===== src/rtl/imem_loader_pkg.sv =====
// Shared instruction-memory constants and loader state codes.
// Imported by the loader, its byte packer and the instruction memory.
package imem_loader_pkg;
  localparam int IMEM_DEPTH  = 32;
  localparam int IMEM_ADDR_W = 5;
  localparam int INSTR_W     = 32;

  localparam logic [1:0] IDLE  = 2'd0;
  localparam logic [1:0] RECV  = 2'd1;
  localparam logic [1:0] WRITE = 2'd2;
  localparam logic [1:0] DONE  = 2'd3;
endpackage


===== src/rtl/imem_loader_byte_packer.sv =====
// Packs four little-endian bytes into one instruction word.
// The word register is loaded as byte 3 arrives and holds until the next word.
module byte_packer
  import imem_loader_pkg::*;
(
  input  logic               clk,
  input  logic               rst_n,
  input  logic               clr,
  input  logic               push,
  input  logic [7:0]         din,
  output logic               full,
  output logic               word_valid,
  output logic [INSTR_W-1:0] word
);
  logic [1:0]  byte_cnt;
  logic [23:0] sr;

  // Only three bytes are buffered; the fourth goes straight into the word.
  assign full = push & (byte_cnt == 2'd3);

  always_ff @(posedge clk or negedge rst_n) begin
    if (!rst_n) begin
      byte_cnt   <= 2'd0;
      sr         <= '0;
      word       <= '0;
      word_valid <= 1'b0;
    end else if (clr) begin
      byte_cnt   <= 2'd0;
      sr         <= '0;
      word_valid <= 1'b0;
    end else begin
      word_valid <= full;
      if (push) begin
        byte_cnt <= byte_cnt + 2'd1;
        sr       <= {din, sr[23:8]};
        if (full) word <= {din, sr};
      end
    end
  end
endmodule


===== src/rtl/imem_loader.sv =====
// Byte-stream loader for the instruction memory write port.
// Holds the core for the whole load and writes words to consecutive addresses.
module imem_loader
  import imem_loader_pkg::*;
#(
  parameter int DEPTH  = IMEM_DEPTH,
  parameter int ADDR_W = IMEM_ADDR_W
) (
  input  logic          clk,
  input  logic          rst_n,
  input  logic          start,
  input  logic [ADDR_W:0] len,
  input  logic          abort,
  input  logic          in_valid,
  input  logic [7:0]    in_data,
  output logic          in_ready,
  output logic          mem_we,
  output logic [31:0]   mem_addr,
  output logic [31:0]   mem_wdata,
  output logic          cpu_hold,
  output logic          busy,
  output logic          done,
  output logic          err
);
  localparam logic [ADDR_W:0] DEPTH_L = (ADDR_W+1)'(DEPTH);

  logic [1:0]        state;
  logic [ADDR_W:0]   len_q;
  logic [ADDR_W-1:0] word_cnt;
  logic [ADDR_W-1:0] addr_q;
  logic              err_q;
  logic              len_ok, take_start, kill, push, full, word_valid;
  logic [INSTR_W-1:0] word;

  assign len_ok     = (len != '0) && (len <= DEPTH_L);
  assign take_start = (state == IDLE) & start & len_ok;
  assign kill       = abort & (state != IDLE);
  assign push       = in_valid & in_ready & ~abort;

  byte_packer u_pack (
    .clk        (clk),
    .rst_n      (rst_n),
    .clr        (kill | take_start),
    .push       (push),
    .din        (in_data),
    .full       (full),
    .word_valid (word_valid),
    .word       (word)
  );

  always_ff @(posedge clk or negedge rst_n) begin
    if (!rst_n) begin
      state    <= IDLE;
      len_q    <= '0;
      word_cnt <= '0;
      addr_q   <= '0;
      err_q    <= 1'b0;
    end else begin
      case (state)
        IDLE: begin
          if (start) begin
            if (len_ok) begin
              len_q    <= len;
              word_cnt <= '0;
              err_q    <= 1'b0;
              state    <= RECV;
            end else begin
              err_q <= 1'b1;
            end
          end
        end
        RECV: begin
          if (abort) state <= IDLE;
          else if (full) begin
            addr_q <= word_cnt;
            state  <= WRITE;
          end
        end
        WRITE: begin
          if (abort) state <= IDLE;
          else if ({1'b0, word_cnt} == len_q - (ADDR_W+1)'(1)) state <= DONE;
          else begin
            word_cnt <= word_cnt + ADDR_W'(1);
            state    <= RECV;
          end
        end
        DONE:    state <= IDLE;
        default: state <= IDLE;
      endcase
    end
  end

  // The write strobe is a flop; abort landing on the WRITE cycle still cancels it.
  assign mem_we    = word_valid & ~abort;
  assign mem_addr  = {{(32-ADDR_W){1'b0}}, addr_q};
  assign mem_wdata = word;
  assign in_ready  = (state == RECV);
  assign busy      = (state == RECV) | (state == WRITE);
  assign cpu_hold  = (state != IDLE);
  assign done      = (state == DONE);
  assign err       = err_q;
endmodule


===== config.mk =====
export PLATFORM = ihp-sg13g2
export DESIGN_NAME = imem_loader
export DESIGN_NICKNAME = d
export VERILOG_FILES = /design/src/rtl/imem_loader_pkg.sv /design/src/rtl/imem_loader_byte_packer.sv /design/src/rtl/imem_loader.sv
export SDC_FILE = /design/constraint.sdc
export NUM_CORES = 1
export LEC_CHECK = 0
export BUFFER_PORTS_ARGS = -buffer_cell sg13g2_buf_2
export CORE_UTILIZATION = 30
export CTS_CLUSTER_SIZE = 5
export DETAILED_ROUTE_END_ITERATION = 10
export REMOVE_ABC_BUFFERS = 1
export SETUP_SLACK_MARGIN = 0.02
export SYNTH_ARGS = -nofsm -noshare
export SYNTH_HDL_FRONTEND = slang
export SYNTH_SLANG_ARGS = --single-unit

===== constraint.sdc =====
create_clock -name clk -period 1.25 [get_ports clk]
set_clock_uncertainty 0.1 [all_clocks]
set_input_delay 0.0625 -clock clk [delete_from_list [all_inputs] [get_ports clk]]
set_output_delay 0.0625 -clock clk [all_outputs]
set_load 0.02 [all_outputs]

# After elaboration in Yosys (flattened, before gate mapping)
# Cells that the tools add are included.
dict set report totals {
  register_bits 78
  wordCells 64
  output_inout_bits 70
  in_bits 19
}
dict set report op_classes {
  mux 18
  bitwise 11
  eq_ne 10
  n_reduce_logical 12
  order_cmp 1
  n_addsub 3
}
# operator n
set op_table {}
lappend op_table {{two-way mux 24 bit} 2}
lappend op_table {{two-way mux 5 bit} 4}
lappend op_table {{two-way mux 2 bit} 8}
lappend op_table {{AND reduction 3 bit} 4}
lappend op_table {{case mux 5 bit (2 select lines)} 1}
lappend op_table {{!= test 2 bit (second input constant)} 4}
lappend op_table {{case mux 2 bit (4 select lines)} 1}
lappend op_table {{AND 1 bit} 7}
lappend op_table {{equality test 2 bit (second input constant)} 3}
lappend op_table {{equality test 5 x 6 -> 1 bit} 1}
lappend op_table {{less-or-equal comparator 6 bit (second input constant)} 1}
lappend op_table {{nonzero test 2 bit} 3}
lappend op_table {{nonzero test 6 bit} 1}
lappend op_table {{subtractor 6 x 1 -> 6 bit (second input constant)} 1}
lappend op_table {{adder 5 x 1 -> 5 bit (second input constant)} 1}
lappend op_table {{AND reduction 5 bit} 1}
lappend op_table {{!= test 3 x 2 -> 1 bit (second input constant)} 1}
lappend op_table {{adder 2 x 1 -> 2 bit (second input constant)} 1}
lappend op_table {{equality test 2 x 1 -> 1 bit (second input constant)} 1}
lappend op_table {{zero test 2 bit} 1}
lappend op_table {{two-way mux 1 bit} 2}
lappend op_table {{NOT 1 bit} 2}
lappend op_table {{bitwise OR 1 bit} 2}
lappend op_table {{AND reduction 2 bit} 1}
lappend op_table {{logical AND 1 bit} 1}

# Depth between registers and ports, before layout
dict set report logic_depth {
  ltp_word 7
  ltp_mapped 9
  ltp_nobuf 6
}

# Modules after synthesis
# From an unflattened synthesis, not the netlist that was laid out.
dict set report hier_totals {
  hier_cells 323
  hier_area_um2 6578.9
}
# mod n_inst area_each_um2 cells_each seq_area_each_um2
set by_module_without_submodules {}
lappend by_module_without_submodules {byte_packer 1 4398.1 183 2890.3}
lappend by_module_without_submodules {imem_loader 1 2180.8 140 930.8}

# Worst setup path before layout
# Ideal clock, no wire load.
dict set report synth_path {
  path_kind {flip-flop to flip-flop}
  start {register state[0]}
  end {register addr_q[4]}
  setup_time_ns 0.119
  synth_period_minus_slack_ns 1.330
  t_arrival_ns 1.112
  t_required_ns 1.031
  path_stages_with_launch 9
  setup_slack_ns -0.080
  path_buffers 3
  cell_sequence {dfrbpq_1 nor2b_2 and2_1 and2_1 buf_2 nand3_1 buf_2 buf_4 mux2_1}
}
dict set report synth_via {
  elab_chain_cells 5
}
# item line_no
set synth_lines {}
lappend synth_lines {{from (decl)} imem_loader.sv:27} ;# logic [1:0] state;
lappend synth_lines {{from (signal assigned)} imem_loader.sv:53} ;# state <= IDLE;
lappend synth_lines {{from (signal assigned)} imem_loader.sv:66} ;# state <= RECV;
lappend synth_lines {{from (signal assigned)} imem_loader.sv:73} ;# if (abort) state <= IDLE;
lappend synth_lines {{equality test 2 x 1 -> 1 bit *} imem_loader.sv:97} ;# assign in_ready = (state == RECV);
lappend synth_lines {{net in_ready} imem_loader.sv:16} ;# output logic in_ready,
lappend synth_lines {{AND 1 bit (2 in series)} imem_loader.sv:38} ;# assign push = in_valid & in_ready & ~abort;
lappend synth_lines {{AND 1 bit} imem_loader_byte_packer.sv:19} ;# assign full = push & (byte_cnt == 2'd3);
lappend synth_lines {{AND reduction 3 bit (no line) *} n/a}
lappend synth_lines {{to (signal assigned)} imem_loader.sv:75} ;# addr_q <= word_cnt;
lappend synth_lines {{to (decl)} imem_loader.sv:30} ;# logic [ADDR_W-1:0] addr_q;
# The timed path passes the listed nets; every way through them passes the cells marked *.
# A chain may end at the register's enable or synchronous reset.

# Final worst setup path
dict set report layout_path {
  start {register state[0]}
  end {register u_pack.word[26]}
}
dict set report layout_via {
  elab_chain_cells 6
  word_cells_on_any_way 12
  cone_classes {eq/ne: 1; bitwise: 8; reduce/logical: 3}
}
# item line_no
set layout_lines {}
lappend layout_lines {{zero test 2 bit} imem_loader.sv:36} ;# assign take_start = (state == IDLE) & start & len_ok;
lappend layout_lines {{AND 1 bit (2 in series)} imem_loader.sv:36}
lappend layout_lines {{bitwise OR 1 bit} imem_loader.sv:43} ;# .clr (kill | take_start),
lappend layout_lines {{NOT 1 bit (no line)} n/a}
lappend layout_lines {{AND reduction 3 bit (no line) *} n/a}
lappend layout_lines {{to (signal assigned)} imem_loader_byte_packer.sv:36} ;# if (full) word <= {din, sr};
lappend layout_lines {{to (decl)} imem_loader_byte_packer.sv:13} ;# output logic [INSTR_W-1:0] word
# Mark *: on every way between the ends. The rest lies on a longest branch, timed or not.

==> impl_metrics.csv <==
group,metric,value,unit
run_status,status,"finished, violations left",
run_status,violations,"max-fanout violations",
floorplanning,ios,89,
placement,place_congestion,0.532,
setup_path,startpoint,"state[0]",
routing,post-route-drc-count,0,
timing,hold_viol_final,0,
final_layout,antenna_cells,0,
floorplanning,coreArea,20100,um2
routing,wl_metal2,6470,um
setup_path,start_kind,"flop",
synthesis,synth-compound-area-share,7.00,%
routing,via_per_inst,5.53,
synthesis,synthMuxAreaShare,11.4,%
synthesis,yosys_warnings,1,
final_layout,syn_to_final_growth,36.7,%
clock_tree,clk_pin_slew,0.03,ns
setup_path,worstReg2RegStart,"state[0]",
hold_path,holdCritPathClass,"primary input to flop",
synthesis,synth_top_area_cell,"dfrbpq_1",
timing,final_max_slew_viol_count,0,
clock_tree,cts_tree,"built",
synthesis,synth.distinct_cells,34,
synthesis,synth_xor_area_share,1.16,%
global_routing,grt_pass1_wl,18500,um
hold_path,hp-start,"len[4]",
placement,dp_worst_setup_slack,-0.0342,ns
timing,setup_viol,0,
routing,drt-initial-drc-count,75,
timing,fin_crit_sh,97.9,%
floorplanning,core.rowCount,37,
routing,wl_per_cell,26.6,um
synthesis,ys_ff_latch,78,
routing,metal4_length,44,um
power_and_ir_drop,power_density,788,nW/um2
final_layout,fill_cells,1200,
placement,port_buffers,61,
setup_path,worst_path_most_repeated_cell,"and2_1",
run,drv_cap,0,
power_and_ir_drop,p_leak,790,nW
timing,finalCriticalPeriod,1.22,ns
timing,clock.fmax,817,MHz
clock_tree,cts.root.buffer_cell,"buf_8",
setup_path,critPathRequiredTime,1.32,ns
routing,route.metal3.wl,5700,um
synthesis,syn_inst,310,
synthesis,synthTopCellsByArea,"dfrbpq_1, mux2_1, nand2_1, buf_1, o21ai_1",
synthesis,synth.yosys.seq_area_share,61.0,%
timing,tightest_slew,0.221,ns
floorplanning,fp.dieH,180,um
floorplanning,tap_cells,0,
clock_tree,cts_num_sinks,78,
setup_path,critPathKind,"flop to flop",
global_routing,grt_pass1_vias,2715,
synthesis,yosys.area.top_type_share,61.0,%
placement,dp.cells,405,
synthesis,synth_comb_area_leader,"simple AND/OR/NAND/NOR gates",
routing,vias,2539,
routing,wl,12200,um
setup_path,path_buf_inv,2,
final_layout,fin_nets,478,
timing,fin_ws,0.0258,ns
setup_path,path_cells,"nor2b_2, and2_1, and2_1, nand3_1, buf_4, buf_8, mux2_1",
placement,place_hpwl,9170,um
final_layout,layout-drive-gt1-share,28.3,%
setup_path,end_kind,"flop",
power_and_ir_drop,ir_drop,45.6,mV
synthesis,postSynthAreaPerCell,20.2,um2
global_routing,grt_max_degree,17,
global_routing,grtUsageTotal,5.22,%
setup_path,critPathMaxStageDelay,0.19,ns
setup_path,crit_slowest_cell,"dfrbpq_2",
synthesis,synth_flop_cell,"dfrbpq_1",
timing,rsz0062_at_grt,"true",
synthesis,netlist_area,6270,um2
power_and_ir_drop,finalPower,0.00675,W
final_layout,stdcell_count,459,
placement,dpl_cell_area,7110,um2
clock_tree,clk_latency,0.30,ns
setup_path,path_max_fanout,4,
global_routing,overflow,0,
final_layout,fin_area,8570,um2
final_layout,utilization,42.5,%
clock_tree,cts_made_buffers,17,
floorplanning,die_area,32200,um2
setup_path,path_delay_family,"simple AND/OR/NAND/NOR gates",
routing,dr.pass1.iters,6,
clock_tree,cts_max_path_buffers,2,
timing,drv_fanout,1,
synthesis,synth-simple-area-share,12.0,%
timing,max-slew-margin-rel,91.2,%
setup_path,crit_arrival,1.30,ns
routing,final_antenna_net_count,0,
floorplanning,die_w,180,um
clock_tree,htree_levels,4,
floorplanning,start_util,31.1,%
global_routing,antenna_found_initial,0,
-- repair_timing --
| item | in CTS | in global routing |
|---|---|---|
| endpoints found under the setup margin | 45 | 72 |
| endpoints found under the hold margin | 29 | 0 |
| hold buffers | 18 | 0 |
| setup buffers | 8 | 11 |
| resized for setup | 11 | 32 |
| pin swaps | 4 | 14 |
-- final timing paths --
check                                  endpoint  slack [ns]  depth (start not counted)
worst max-delay path            u_pack.word[26]        0.03                          7
worst min-delay path                   len_q[4]        0.05                          2
worst max register to register  u_pack.word[26]        0.03                          7
worst min register to register        addr_q[1]        0.18                          2
max in group asynchronous        u_pack.word[7]        0.36                          4
min in group asynchronous         u_pack.sr[16]        0.27                          2
-- final cells by class --
class / count / area, um2 / area share (%)
Timing Repair Buffer: 143 / 1640 / 19.2
Sequential cell: 78 / 3830 / 44.7
Tie cell: 27 / 196 / 2.29
Multi-Input combinational cell: 169 / 2010 / 23.5
Inverter: 23 / 125 / 1.46
Clock inverter: 2 / 10.9 / 0.127
Clock buffer: 17 / 749 / 8.74
-- kinds of logic after synthesis --
| kind of cell | after synthesis |
|---|---|
| XOR/XNOR | 5 |
| AO/OA/AOI/OAI | 44 |
| AND/OR/NAND/NOR | 81 |
| buffers and inverters | 62 |
| flip-flops | 78 |
| multiplexers | 39 |
| other | 1 |
-- flip-flops by register name, indices dropped and copies added, names as in the netlist --
name	cells
word_cnt	5
u_pack.word_valid	1
u_pack.sr	24
state	2
addr_q	5
u_pack.word	32
err	1
u_pack.byte_cnt	2
len_q	6
-- Yosys cell counts (3+ instances only) --
library cell   n
buf_1         31
nor4_2         3
nand2_1       35
mux2_1        35
nand3b_1       3
or4_1          3
and2_1         6
dfrbpq_1      78
nand3_1        6
inv_1         23
a21oi_1        7
mux2_2         4
o21ai_1       20
buf_4          4
nor2b_1        5
xor2_1         3
nor3_1         5
nor2_1         4
a22oi_1       14
buf_2          3
-- per-layer routing --
| metal | track usage (%) | up-vias | share of wire (%) |
|---|---|---|---|
| Metal3 | 8.74 | 14 | 47 |
| Metal4 | 0 | 0 | 0.36 |
| Metal5 | 0 | - | 0 |
| Metal1 | - | 1362 | - |
| Metal2 | 12.5 | 1163 | 53 |
-- report_power, final --
group,total [W],internal [W],switching [W]
clock,0.00273,0.00192,0.000809
combinational,0.000459,0.000225,0.000234
sequential,0.00357,0.00351,0.0000591
-- through the flow --
stage	hold WS [ns]	setup TNS, ns
2_1_floorplan	0.0152	-58.38
3_5_place_dp	0.127	-0.163
3_3_place_gp	0.114	0
4_1_cts	0.0673	0
6_report	0.0464	0
5_1_grt	0.0368	-0.474
-- cells in the final DEF (no fill, tap or decap), types with 7 or more instances in the layout --
cell,Yosys,final
tielo,1,27
buf_8,1,11
a22oi_1,14,14
buf_1,31,36
o21ai_1,20,20
mux2_1,35,35
nand2_1,35,35
buf_2,3,71
dfrbpq_1,78,71
inv_1,23,25
buf_16,0,19
dlygate4sd3_1,0,17
dfrbpq_2,0,7
Power figures use the tool's default switching activity.
